## src/rtl/mem_arbiter_pkg.sv

```systemverilog
// Shared types and constants for the instruction/data cache memory arbiter.
package mem_arbiter_pkg;

  localparam int unsigned AddrBitsDefault  = 28;
  localparam int unsigned DataBitsDefault  = 128;
  localparam int unsigned MaskBitsDefault  = 16;
  localparam int unsigned TagBitsDefault   = 5;
  localparam int unsigned ReadBeatsDefault = 4;

  typedef enum logic [1:0] {
    StIdle  = 2'd0,
    StReq   = 2'd1,
    StWdata = 2'd2,
    StResp  = 2'd3
  } arb_state_e;

  typedef enum logic {
    OwnerIc = 1'b0,
    OwnerDc = 1'b1
  } owner_e;

  localparam int unsigned TagIc = 0;
  localparam int unsigned TagDc = 1;

  function automatic int unsigned owner_tag(owner_e owner);
    return (owner == OwnerDc) ? TagDc : TagIc;
  endfunction

endpackage

```

## src/rtl/mem_arbiter_rr_arbiter2.sv

```systemverilog
// Two-way round-robin picker; on a tie the requester other than last_grant wins.
module rr_arbiter2
  import mem_arbiter_pkg::*;
(
  input  logic [1:0] req,
  input  owner_e     last_grant,
  output logic       grant_valid,
  output owner_e     grant_id
);

  always_comb begin
    grant_valid = |req;
    grant_id    = OwnerIc;
    case (req)
      2'b01:   grant_id = OwnerIc;
      2'b10:   grant_id = OwnerDc;
      2'b11:   grant_id = (last_grant == OwnerIc) ? OwnerDc : OwnerIc;
      default: grant_id = OwnerIc;
    endcase
  end

endmodule

```

## src/rtl/mem_arbiter.sv

```systemverilog
// Serialises icache reads and dcache reads/writes onto one memory port,
// one transaction outstanding, round-robin between the two caches.
module mem_arbiter
  import mem_arbiter_pkg::*;
#(
  parameter int unsigned ADDR_BITS  = AddrBitsDefault,
  parameter int unsigned DATA_BITS  = DataBitsDefault,
  parameter int unsigned MASK_BITS  = MaskBitsDefault,
  parameter int unsigned TAG_BITS   = TagBitsDefault,
  parameter int unsigned READ_BEATS = ReadBeatsDefault
) (
  input  logic                 clk,
  input  logic                 reset,
  input  logic                 ic_req_valid,
  output logic                 ic_req_ready,
  input  logic [ADDR_BITS-1:0] ic_req_addr,
  output logic                 ic_resp_valid,
  input  logic                 dc_req_valid,
  output logic                 dc_req_ready,
  input  logic                 dc_req_rw,
  input  logic [ADDR_BITS-1:0] dc_req_addr,
  input  logic                 dc_req_data_valid,
  output logic                 dc_req_data_ready,
  input  logic [DATA_BITS-1:0] dc_req_data_bits,
  input  logic [MASK_BITS-1:0] dc_req_data_mask,
  output logic                 dc_resp_valid,
  output logic [DATA_BITS-1:0] resp_data,
  output logic                 mem_req_valid,
  input  logic                 mem_req_ready,
  output logic                 mem_req_rw,
  output logic [ADDR_BITS-1:0] mem_req_addr,
  output logic [TAG_BITS-1:0]  mem_req_tag,
  output logic                 mem_req_data_valid,
  input  logic                 mem_req_data_ready,
  output logic [DATA_BITS-1:0] mem_req_data_bits,
  output logic [MASK_BITS-1:0] mem_req_data_mask,
  input  logic                 mem_resp_valid,
  input  logic [TAG_BITS-1:0]  mem_resp_tag,
  input  logic [DATA_BITS-1:0] mem_resp_data
);

  localparam int unsigned CntBits = $clog2(READ_BEATS + 1);
  localparam logic [CntBits-1:0] LastBeat = CntBits'(READ_BEATS - 1);

  arb_state_e         state_q, state_d;
  owner_e             owner_q, owner_d;
  owner_e             last_grant_q, last_grant_d;
  logic [CntBits-1:0] beat_cnt_q, beat_cnt_d;

  logic                 grant_valid;
  owner_e               grant_id;
  logic                 own_valid;
  logic                 own_rw;
  logic [ADDR_BITS-1:0] own_addr;
  logic [TAG_BITS-1:0]  own_tag;
  logic                 resp_hit;

  rr_arbiter2 u_rr (
    .req         ({dc_req_valid, ic_req_valid}),
    .last_grant  (last_grant_q),
    .grant_valid (grant_valid),
    .grant_id    (grant_id)
  );

  assign own_valid = (owner_q == OwnerDc) ? dc_req_valid : ic_req_valid;
  assign own_rw    = (owner_q == OwnerDc) ? dc_req_rw : 1'b0;
  assign own_addr  = (owner_q == OwnerDc) ? dc_req_addr : ic_req_addr;
  assign own_tag   = TAG_BITS'(owner_tag(owner_q));
  assign resp_hit  = mem_resp_valid && (mem_resp_tag == own_tag);
  assign resp_data = mem_resp_data;

  always_comb begin
    state_d            = state_q;
    owner_d            = owner_q;
    last_grant_d       = last_grant_q;
    beat_cnt_d         = beat_cnt_q;
    ic_req_ready       = 1'b0;
    dc_req_ready       = 1'b0;
    dc_req_data_ready  = 1'b0;
    ic_resp_valid      = 1'b0;
    dc_resp_valid      = 1'b0;
    mem_req_valid      = 1'b0;
    mem_req_rw         = 1'b0;
    mem_req_addr       = '0;
    mem_req_tag        = '0;
    mem_req_data_valid = 1'b0;
    mem_req_data_bits  = '0;
    mem_req_data_mask  = '0;

    case (state_q)
      StIdle: begin
        if (grant_valid) begin
          owner_d      = grant_id;
          last_grant_d = grant_id;
          state_d      = StReq;
        end
      end
      StReq: begin
        // Grant is held here even if the owner drops valid; no preemption.
        mem_req_valid = own_valid;
        if (own_valid) begin
          mem_req_rw   = own_rw;
          mem_req_addr = own_addr;
          mem_req_tag  = own_tag;
        end
        ic_req_ready = (owner_q == OwnerIc) && mem_req_ready;
        dc_req_ready = (owner_q == OwnerDc) && mem_req_ready;
        if (own_valid && mem_req_ready) begin
          if (own_rw) begin
            state_d = StWdata;
          end else begin
            state_d    = StResp;
            beat_cnt_d = '0;
          end
        end
      end
      StWdata: begin
        mem_req_data_valid = dc_req_data_valid;
        dc_req_data_ready  = mem_req_data_ready;
        if (dc_req_data_valid) begin
          mem_req_data_bits = dc_req_data_bits;
          mem_req_data_mask = dc_req_data_mask;
          if (mem_req_data_ready) begin
            state_d = StIdle;
          end
        end
      end
      StResp: begin
        if (resp_hit) begin
          ic_resp_valid = (owner_q == OwnerIc);
          dc_resp_valid = (owner_q == OwnerDc);
          beat_cnt_d    = beat_cnt_q + 1'b1;
          if (beat_cnt_q == LastBeat) begin
            state_d = StIdle;
          end
        end
      end
      default: state_d = StIdle;
    endcase
  end

  always_ff @(posedge clk) begin
    if (reset) begin
      state_q      <= StIdle;
      owner_q      <= OwnerIc;
      last_grant_q <= OwnerIc;
      beat_cnt_q   <= '0;
    end else begin
      state_q      <= state_d;
      owner_q      <= owner_d;
      last_grant_q <= last_grant_d;
      beat_cnt_q   <= beat_cnt_d;
    end
  end

endmodule

```

## config.mk

```make
export PLATFORM = ihp-sg13g2
export DESIGN_NAME = mem_arbiter
export DESIGN_NICKNAME = d
export VERILOG_FILES = /design/src/rtl/mem_arbiter_pkg.sv /design/src/rtl/mem_arbiter_rr_arbiter2.sv /design/src/rtl/mem_arbiter.sv
export SDC_FILE = /design/constraint.sdc
export NUM_CORES = 1
export LEC_CHECK = 0
export BUFFER_PORTS_ARGS = -buffer_cell sg13g2_buf_2
export CORE_AREA = 22 22 200 203
export DETAILED_ROUTE_END_ITERATION = 16
export DIE_AREA = 0 0 222 225
export PLACE_DENSITY = 0.46
export SLEW_MARGIN = 20
export SYNTH_ARGS = -nofsm -noshare
export SYNTH_HDL_FRONTEND = slang
export SYNTH_SLANG_ARGS = --single-unit
```

## constraint.sdc

```tcl
create_clock -name clk -period 1.45 [get_ports clk]
set_input_delay 0.29 -clock clk [delete_from_list [all_inputs] [get_ports clk]]
set_output_delay 0.29 -clock clk [all_outputs]
set_load 0.01 [all_outputs]
```

Word-level counts from Yosys, hierarchy flattened. Index checks and enable logic that the tools add are counted.

Register bits after elaboration: 6. Bits in latches: 0. RAM bits: 0. ROM bits: 0. Input port bits: 342. Output and inout port bits: 313. Logic and storage cells: 66. Memories kept: 0.

Add/subtract/negate cells: 1. Multiply operators: 0. Divide/modulo/power cells: 0. Order comparisons: 0. Eq/ne operators: 14. Shift operators: 0. Muxes and demuxes: 37. Bitwise gates (word level): 1. Reduce and logical (&&, ||, !) cells: 10.

Operators with widths (count): 128-bit two-way mux (2); 28-bit two-way mux (3); 16-bit two-way mux (2); 1-bit two-way mux (18); 2-bit != test (second input constant) (7); 2-bit two-way mux (6); 3-bit two-way mux (3); 2-bit equality test (second input constant) (4); 2-bit case mux with 4 select lines (1); 3-bit case mux with 2 select lines (1); 6-bit AND reduction (1); 5-bit by 1-bit equality test with 1-bit output (1); 1-bit logical AND (4); 4-bit AND reduction (1); 3-bit by 1-bit adder with 3-bit output (second input constant) (1); 3-bit by 2-bit equality test with 1-bit output (second input constant) (1); 2-bit by 1-bit equality test with 1-bit output (second input constant) (1); 2-bit zero test (1); 1-bit case mux with 2 select lines (1); 2-bit AND reduction (1); 2-bit nonzero test (1); 2-bit OR reduction (1); 1-bit NOT (1).

Depth between registers and ports, before layout. Gate-level depths: netlist of run 1.

Depth after elaboration: 5. Mapped depth: 7. Depth with buffers taken out: 4.

By module. From an unflattened synthesis of run 1, not the netlist that was laid out.

Cells, all modules: 456. Area total of the unflattened synthesis: 4107.7 µm².

Modules (own cells, without submodules): mem_arbiter (times used 1, cells an instance 453, area each 4084.1 µm², seq. area each 293.9 µm²); rr_arbiter2 (times used 1, cells an instance 3, area each 23.6 µm², seq. area each 0.0 µm²).

Worst setup path before layout of run 1. OpenSTA, ideal clock, no wires.

Kind: input to output. Start point: input port mem_resp_valid. End point: output port dc_resp_valid. Arrival: 792 ps. Required time: 1160 ps. Path slack: 368 ps. Cell stages on the path: 4. Path buffers: 0. Cells stage by stage: nor2b_1 -> and4_1 -> nand2_1 -> nor2_1.

Word-level cells in the longest chain between the ends: 3.

RTL lines: start, declared (RTL line mem_arbiter.sv:37) `input logic mem_resp_valid,`; 1-bit logical AND (RTL line mem_arbiter.sv:69) `assign resp_hit = mem_resp_valid && (mem_resp_tag == own_tag);`; 1-bit two-way mux (RTL line mem_arbiter.sv:129) `if (resp_hit) begin`; 1-bit two-way mux (RTL line mem_arbiter.sv:90) `case (state_q)`; end, declared (RTL line mem_arbiter.sv:26) `output logic dc_resp_valid,`.

No other way between the ends.

==> impl_metrics.csv, run 1 <==
group,metric,value,unit
critical_path,endpoint_kind,"primary output",
clock_tree,cts_tree,"built",
place,portBuffers,394,
yosys,synth_area_leaders,"and2_1, buf_1, dfrbpq_1, nor2_1, a21oi_1",
finish,mostFrequentLayoutCells,"buf_2, and2_1, nor2_1",
yosys,ys_seq_area_frac,0.0684,
die,die_x,222,um
finish,drive_gt1_frac,0.559,
yosys,synth_cells,466,
finish,multi_input_area,0.00266,mm2
routing,wl_per_cell,39.0,um
routing,wl,29.6,mm
finish,n_fill_cell,2305,
finish,design_area,0.00722,mm2
sta,setup_viol,0,
yosys,yosysTopAreaCell,"and2_1",
clock_tree,clk_latency,0.12,ns
clock_tree,clock_sinks,6,
yosys,muxShareOfSynthArea,0.00422,
die,nWellTaps,0,
critical_path,critPathMaxFanout,8,
yosys,ys_ff_latch,6,
routing,routed-wl-metal3,15.4,mm
die,die_h,225,um
yosys,syn-cell-area,0.00430,mm2
yosys,synth-compound-area-share,0.0958,
sta,fin_tns_setup,0,ns
place,dpl-instance-area,0.00709,mm2
clock_tree,cts_made_buffers,3,
power_and_ir_drop,total_leakage_power,1.57,uW
sta,fin_crit_sh,0.928,
yosys,avgSynthCellArea,9.22,um2
routing,drc,0,
yosys,synth_comb_area_leader,"simple AND/OR/NAND/NOR gates",
die,die-area,0.0500,mm2
finish,seq_area,296,um2
yosys,synth_top_area_share,0.374,
global_route,grt_pass1_vias,3852,
sta,max_freq,743,MHz
yosys,ys_types,28,
hold_path,worst_hold_path_type,"reg2reg",
global_route,gr-usage-all-layers,0.0707,
critical_path,r2r_slack,0.35,ns
die,rows,47,
die,start_util,0.136,
power_and_ir_drop,peakVddDrop,1690,uV
clock_tree,path_clk_slew,0.02,ns
sta,timing_worst_slew_pin_value,0.244,ns
finish,fin_nets,1104,
routing,wl_metal2,12.5,mm
routing,dr_total_vias,3851,
critical_path,setup.worst_path.start_class,"flop",
clock_tree,hold_buffers,0,
yosys,yosys.area_share.simple,0.509,
global_route,grt_pass1_wl,36.9,mm
clock_tree,clockBufferDepth,2,
die,io_pins,655,
routing,postRouteAntennaNets,0,
global_route,antenna_found_initial,0,
routing,drt-vias-per-instance,5.07,
critical_path,worst_ep_required_time,1.16,ns
routing,routed-wl-metal4,1.55,mm
global_route,grt_max_degree,9,
sta,fin_skew,0.00156,ns
place,hpwl,27.6,mm
yosys,yosysWarnings,1,
sta,layout_min_cycle_time,1.35,ns
sta,grt_setup_unrepaired,"false",
clock_tree,cts-root-buf,"buf_8",
critical_path,crit_type,"reg2out",
power_and_ir_drop,power_density,178,mW/mm2
routing,dr.pass1.iters,4,
finish,final_common_cell,"buf_2",
sta,relSlewSlack,0.903,
yosys,synth_xor_area_frac,0.00676,
global_route,overflow,0,
place,routabilityCongestion,0.690,
routing,first_iter_violations,178,
finish,area_growth,67.9,%
sta,report.final.slew_viol_count,0,
clock_tree,htreeDepth,1,
critical_path,cp.arrival,1.06,ns
finish,antenna_cells,0,
job,drv_cap,0,
run_status,status,"finished clean",
sta,drv_fanout,0,
sta,finalHoldViolations,0,
die,core,0.0316,mm2
-- worst max-delay path, cell delays in order (launching register included) --
cell and delay (ns):
dfrbpq_1 0.22, mux2_1 0.19, nand2_1 0.05, buf_1 0.16, buf_1 0.16, nor2_1 0.07
buf_2 0.09
-- sequential cells by signal, indices dropped and copies added, names as in the netlist --
register,count
state_q,2
last_grant_q,1
beat_cnt_q,3
-- final cells by class --
class                      instances  share of cell area
inverter                           9             0.00704
tie                               10              0.0101
timing repair buffer             442               0.564
sequential                         6              0.0410
multi-input combinational        290               0.368
clock buffer                       3             0.00981
-- report_power, final --
part           total, uW  internal (uW)  switching (uW)
clock network        204            152            51.5
registers            251            241            9.55
logic                827            439             388
-- cells in the mapped netlist --
| cell | number |
|---|---|
| buf_4 | 2 |
| a21o_1 | 4 |
| nor3_1 | 1 |
| o21ai_1 | 2 |
| inv_2 | 1 |
| a221oi_1 | 4 |
| buf_8 | 6 |
| nor2b_1 | 6 |
| inv_1 | 8 |
| nand3b_1 | 2 |
| dfrbpq_1 | 6 |
| tielo | 1 |
| nand2_1 | 9 |
| a21oi_1 | 29 |
| and4_1 | 2 |
| and3_1 | 4 |
| buf_2 | 13 |
| tiehi | 1 |
| xor2_1 | 1 |
| mux2_1 | 1 |
| xnor2_1 | 1 |
| nand2b_1 | 1 |
| and2_1 | 177 |
| nand3_1 | 1 |
| nand4_1 | 5 |
| nor2_1 | 38 |
| a22oi_1 | 2 |
| buf_1 | 138 |
-- metrics by stage --
step	hold WS, ns	total power [uW]	util	std cells	setup slack (ns)
after floorplan	0.285	733	-	474	0.368
after global placement	0.316	1080	0.225	757	0.132
after detailed placement	0.319	1070	0.225	757	0.111
after CTS	0.326	1280	0.227	760	0.00124
after global routing	0.346	1370	0.229	760	0.00471
final	0.321	1280	0.229	760	0.105
-- metal layers --
layer   track usage  share of wire  up-vias
Metal1            -              -     1889
Metal2        0.143           0.42     1818
Metal3        0.126           0.52      128
Metal4       0.0142          0.052       16
Metal5      0.00246         0.0086        -
-- timing repair --
action,CTS,global route
endpoints found under the hold margin,0,0
setup buffers,0,0
resized for setup,4,15
pin swaps,0,0
endpoints found under the setup margin,12,132
gates cloned,0,0
-- final timing paths --
path / startpoint / end / cells after the start
worst max register to register: state_q[1] / beat_cnt_q[1] / 5
worst min-delay path: beat_cnt_q[0] / beat_cnt_q[0] / 2
worst min register to register: beat_cnt_q[0] / beat_cnt_q[0] / 2
worst max-delay path: last_grant_q / mem_req_addr[14] / 6
-- cell families after synthesis --
| group | after synthesis |
|---|---|
| xor gates and xnor gates | 2 |
| AOI/OAI and AO/OA | 41 |
| buffers and inverters | 168 |
| other | 2 |
| DFF | 6 |
| muxes | 1 |
| and+or+nand+nor | 246 |
Power figures use the tool's default switching activity.
==> run 2: changes to the inputs <==
--- a/config.mk
+++ b/config.mk
@@ -6,9 +6,9 @@
 export NUM_CORES = 1
 export LEC_CHECK = 0
 export BUFFER_PORTS_ARGS = -buffer_cell sg13g2_buf_2
-export CORE_AREA = 22 22 200 203
+export CORE_AREA = 22 22 201 204
 export DETAILED_ROUTE_END_ITERATION = 16
-export DIE_AREA = 0 0 222 225
+export DIE_AREA = 0 0 223 226
 export PLACE_DENSITY = 0.46
 export SLEW_MARGIN = 20
 export SYNTH_ARGS = -nofsm -noshare
==> constraint.sdc (replaced) <==
create_clock -name clk -period 1.5 [get_ports clk]
set_input_delay 0.3 -clock clk [delete_from_list [all_inputs] [get_ports clk]]
set_output_delay 0.3 -clock clk [all_outputs]
set_load 0.01 [all_outputs]
==> impl_metrics.csv, run 2 (synthesis gave the netlist of run 1 again) <==
group,metric,value,unit
run_status,status,"finished clean",
die,die_h,226,um
clock_tree,cts_tree,"built",
critical_path,cp_slowest_cell,"dfrbpq_1",
global_route,overflow,0,
sta,layout_min_cycle_time,1.38,ns
clock_tree,cts_made_buffers,3,
routing,dr.pass1.iters,4,
critical_path,slowest_delay,0.25,ns
die,io_pins,655,
sta,grt_setup_unrepaired,"false",
clock_tree,clockBufferDepth,2,
sta,max_freq,724,MHz
routing,first_iter_violations,134,
sta,fin_skew,0.000326,ns
finish,area_growth,68.9,%
sta,report.final.slew_viol_count,0,
finish,fin_cells,761,
power_and_ir_drop,peakVddDrop,3070,uV
critical_path,crit_type,"reg2out",
place,place_inst,758,
sta,relSlewSlack,0.913,
routing,wl,28.9,mm
hold_path,worst_hold_path_type,"reg2reg",
clock_tree,hold_buffers,0,
clock_tree,path_clk_slew,0.02,ns
routing,wl_per_cell,38.0,um
critical_path,critPathMaxFanout,7,
clock_tree,htreeDepth,1,
global_route,grt_pass1_vias,3805,
die,die_x,223,um
finish,mostFrequentLayoutCells,"buf_2, and2_1, nor2_1",
sta,drv_fanout,0,
sta,timing_worst_slew_pin_value,0.217,ns
job,drv_cap,0,
finish,fin_nets,1105,
power_and_ir_drop,power_density,171,mW/mm2
place,routabilityCongestion,0.653,
die,die-area,0.0504,mm2
finish,n_fill_cell,2348,
routing,dr_total_vias,3682,
die,start_util,0.135,
die,rows,47,
power_and_ir_drop,power.total,1240,uW
routing,drc,0,
sta,finalHoldViolations,0,
clock_tree,clock_sinks,6,
critical_path,worst-path-buf-inv,1,
clock_tree,cts-root-buf,"buf_8",
clock_tree,clk_latency,0.12,ns
finish,top_regs,"beat_cnt_q (3), state_q (2), last_grant_q (1)",
clock_tree,post-cts-setup-buffers,0,
critical_path,endpoint_kind,"primary output",
place,portBuffers,394,
global_route,gr-usage-all-layers,0.0674,
routing,drt-vias-per-instance,4.84,
sta,hold_ws,0.317,ns
finish,largest_reg_flops,3,
critical_path,cp.arrival,1.08,ns
critical_path,crit_chain,"xnor2_1 -> and4_1 -> nand2_1 -> nor2_1 -> buf_2",
critical_path,worst_ep_required_time,1.20,ns
die,core,0.0317,mm2
sta,setup_viol,0,
finish,drive_gt1_frac,0.556,
power_and_ir_drop,total_leakage_power,1.57,uW
finish,antenna_cells,0,
sta,fin_tns_setup,0,ns
critical_path,crit_family,"simple AND/OR/NAND/NOR gates",
die,nWellTaps,0,
global_route,grt_pass1_wl,35.6,mm
global_route,antenna_found_initial,0,
sta,fin_crit_sh,0.921,
routing,postRouteAntennaNets,0,
place,hpwl,26.8,mm
finish,top_register,"beat_cnt_q",
global_route,grt_max_degree,9,
critical_path,setup.worst_path.start_class,"flop",
finish,final_common_cell,"buf_2",
## run 2: changes by cell type in the layout (fill, tap and decap cells not counted), sizes merged
cell,delta
buf,+1
## run 2: report_power, final
part / internal (uW) / switching, uW
logic: 431 / 372
clock network: 146 / 48.0
registers: 232 / 7.86
## run 2: what timing repair did
action                                  CTS  global route
pin swaps                                 0             1
endpoints found under the setup margin   70            32
gates resized for setup                   1             7
## run 2: final timing paths
check,start,end,slack (ns),cells after the start
setup / recovery,last_grant_q,dc_resp_valid,0.12,5
setup reg to reg,state_q[1],state_q[1],0.39,6
hold / removal,beat_cnt_q[1],beat_cnt_q[1],0.32,2
hold reg to reg,beat_cnt_q[1],beat_cnt_q[1],0.32,2
## run 2: area by class of cell
class | count | area [um2] | share of cell area
flip-flops and latches | 6 | 294 | 0.0405
inverters | 9 | 50.8 | 0.00700
clock buffers | 3 | 70.8 | 0.00975
repair buffers | 443 | 4110 | 0.567
multi-input cells | 290 | 2660 | 0.366
tie cells | 10 | 72.6 | 0.0100
## run 2: worst min-delay path, stage by stage, from the launching register on
cell      delay, ns
dfrbpq_1       0.17
inv_1          0.04
a221oi_1       0.07
## run 2: metal layers
layer / vias to the layer above / GRT usage / wire length, um
Metal3: 111 / 0.123 / 15100
Metal2: 1674 / 0.134 / 12200
Metal1: 1895 / - / -
Metal5: - / 0 / 10
Metal4: 2 / 0.0143 / 1610
## run 2: per-stage QoR
stage | util | area (um2) | worst slack [ns]
final | 0.229 | 7260 | 0.119
after global placement | 0.226 | 7160 | 0.0906
after CTS | 0.228 | 7230 | 0.0199
after global routing | 0.229 | 7260 | 0.00930
after detailed placement | 0.226 | 7160 | 0.0561
after floorplan | - | 4350 | 0.398
==> run 3: changes to the inputs <==
--- a/config.mk
+++ b/config.mk
@@ -10,6 +10,7 @@
 export DETAILED_ROUTE_END_ITERATION = 16
 export DIE_AREA = 0 0 223 226
 export PLACE_DENSITY = 0.46
+export RECOVER_POWER = 50
 export SLEW_MARGIN = 20
 export SYNTH_ARGS = -nofsm -noshare
 export SYNTH_HDL_FRONTEND = slang
==> impl_metrics.csv, run 3 (synthesis gave the netlist of run 1 again) <==
group,metric,value,unit
global_route,gr-usage-metal4,0.0143,
critical_path,timing.rr.end,"state_q[1]",
power_and_ir_drop,power_density,171,mW/mm2
global_route,metal2_usage,0.134,
critical_path,cp_slowest_cell,"dfrbpq_1",
critical_path,crit_family,"simple AND/OR/NAND/NOR gates",
sta,fin_crit_sh,0.921,
die,die_x,223,um
routing,dr_total_vias,3713,
critical_path,crit_type,"reg2out",
sta,report.final.slew_viol_count,0,
die,die_h,226,um
routing,wl,28.9,mm
global_route,grt_max_degree,9,
power_and_ir_drop,peakVddDrop,3070,uV
global_route,antenna_found_initial,0,
global_route,busiest_layer,"Metal2",
die,die-area,0.0504,mm2
sta,fin_skew,0.000326,ns
routing,routed-wl-metal4,1.52,mm
clock_tree,htreeDepth,1,
finish,largest_reg_flops,3,
die,core,0.0317,mm2
critical_path,regToRegStartpoint,"state_q[1]",
global_route,gr-usage-all-layers,0.0674,
finish,top_regs,"beat_cnt_q (3), state_q (2), last_grant_q (1)",
finish,area_growth,68.3,%
critical_path,cp.arrival,1.08,ns
critical_path,setup.worst_path.start_class,"flop",
power_and_ir_drop,total_leakage_power,1.57,uW
critical_path,crit_chain,"xnor2_1 -> and4_1 -> nand2_1 -> nor2_1 -> buf_2",
place,portBuffers,394,
finish,top_register,"beat_cnt_q",
clock_tree,path_clk_slew,0.02,ns
critical_path,r2r_slack,0.39,ns
sta,timing_worst_slew_pin_value,0.217,ns
global_route,grt_pass1_vias,3805,
finish,final_common_cell,"buf_2",
routing,drt-vias-per-instance,4.88,
global_route,use_metal3,0.123,
sta,grt_setup_unrepaired,"false",
job,drv_cap,0,
routing,routed-wl-metal3,15.1,mm
global_route,overflow,0,
finish,fin_nets,1105,
hold_path,worst_hold_path_type,"reg2reg",
finish,fin_cells,761,
hold_path,hold_path.startpoint,"beat_cnt_q[1]",
sta,fin_tns_setup,0,ns
die,start_util,0.135,
die,io_pins,655,
hold_path,hold_end,"beat_cnt_q[1]",
run_status,status,"finished clean",
die,rows,47,
critical_path,slowest_delay,0.25,ns
place,hpwl,26.8,mm
clock_tree,cts_made_buffers,3,
routing,wl_metal2,12.2,mm
critical_path,endpoint_kind,"primary output",
hold_path,whs_path_depth,2,
global_route,grt_pass1_wl,35.6,mm
sta,relSlewSlack,0.914,
clock_tree,cts-root-buf,"buf_8",
place,place_inst,758,
finish,drive_gt1_frac,0.536,
routing,wl_per_cell,37.9,um
sta,drv_fanout,0,
sta,setup_viol,0,
critical_path,worst_ep_required_time,1.20,ns
sta,layout_min_cycle_time,1.38,ns
place,routabilityCongestion,0.653,
routing,postRouteAntennaNets,0,
sta,finalHoldViolations,0,
finish,antenna_cells,0,
critical_path,worst-path-buf-inv,1,
sta,max_freq,724,MHz
clock_tree,clock_sinks,6,
finish,mostFrequentLayoutCells,"buf_2, and2_1, buf_1",
clock_tree,clockBufferDepth,2,
routing,drc,0,
routing,first_iter_violations,141,
critical_path,critPathMaxFanout,7,
critical_path,reg2reg_depth,6,
clock_tree,clk_latency,0.12,ns
clock_tree,cts_tree,"built",
die,nWellTaps,0,
routing,dr.pass1.iters,4,
[run 3: cell types whose count changed in the layout (fill, tap and decap cells not counted)]
cell	before	now
buf_1	27	42
buf_2	403	388
[run 3: area by class of cell]
class	instances	area, um2
fill	2357	24500
inverter	9	50.8
tie	10	72.6
sequential	6	294
multi-input combinational	290	2660
timing repair buffer	443	4090
clock buffer	3	70.8
[run 3: tightest hold or removal path: stages (launching register included)]
cell,delay (ns)
dfrbpq_1,0.17
inv_1,0.04
a221oi_1,0.07
[run 3: per-layer routing]
metal,vias to the layer above,part of all wire
Metal5,-,0.00010
Metal4,2,0.053
Metal3,115,0.52
Metal2,1700,0.42
Metal1,1896,-
[run 3: worst max-delay path by stage]
| stage | startpoint | endpoint | cells after the start | slack [ns] |
|---|---|---|---|---|
| after CTS | state_q[1] | mem_req_addr[9] | 6 | 0.02 |
| final | last_grant_q | dc_resp_valid | 5 | 0.12 |
| after global placement | dc_req_data_valid | mem_req_data_bits[31] | 6 | 0.09 |
| after detailed placement | dc_req_data_valid | mem_req_data_bits[65] | 6 | 0.06 |
| after global routing | last_grant_q | dc_resp_valid | 5 | 0.009 |
| after floorplan | mem_resp_valid | dc_resp_valid | 4 | 0.40 |
[run 3: timing repair]
| item | CTS | global route |
|---|---|---|
| setup buffers | 0 | 0 |
| gates resized for setup | 1 | 7 |
| endpoints found under the hold margin | 0 | 0 |
| setup endpoints to repair | 70 | 32 |
| pin swaps | 0 | 1 |
| hold buffers | 0 | 0 |
[run 3: report_power, final]
group          internal, uW  switching (uW)
Sequential              232            7.86
Combinational           428             371
Clock                   146            48.0
Total                   807             427
[run 3: metrics by stage]
step	setup WS (ns)	hold WS (ns)	cell area (um2)	total power, uW	util
finish	0.119	0.317	7230	1240	0.228
global route	0.00930	0.343	7230	1330	0.228
CTS	0.0199	0.324	7230	1240	0.228
detailed placement	0.0561	0.318	7160	1040	0.226
global placement	0.0906	0.311	7160	1050	0.226
floorplan	0.398	0.285	4350	708	-
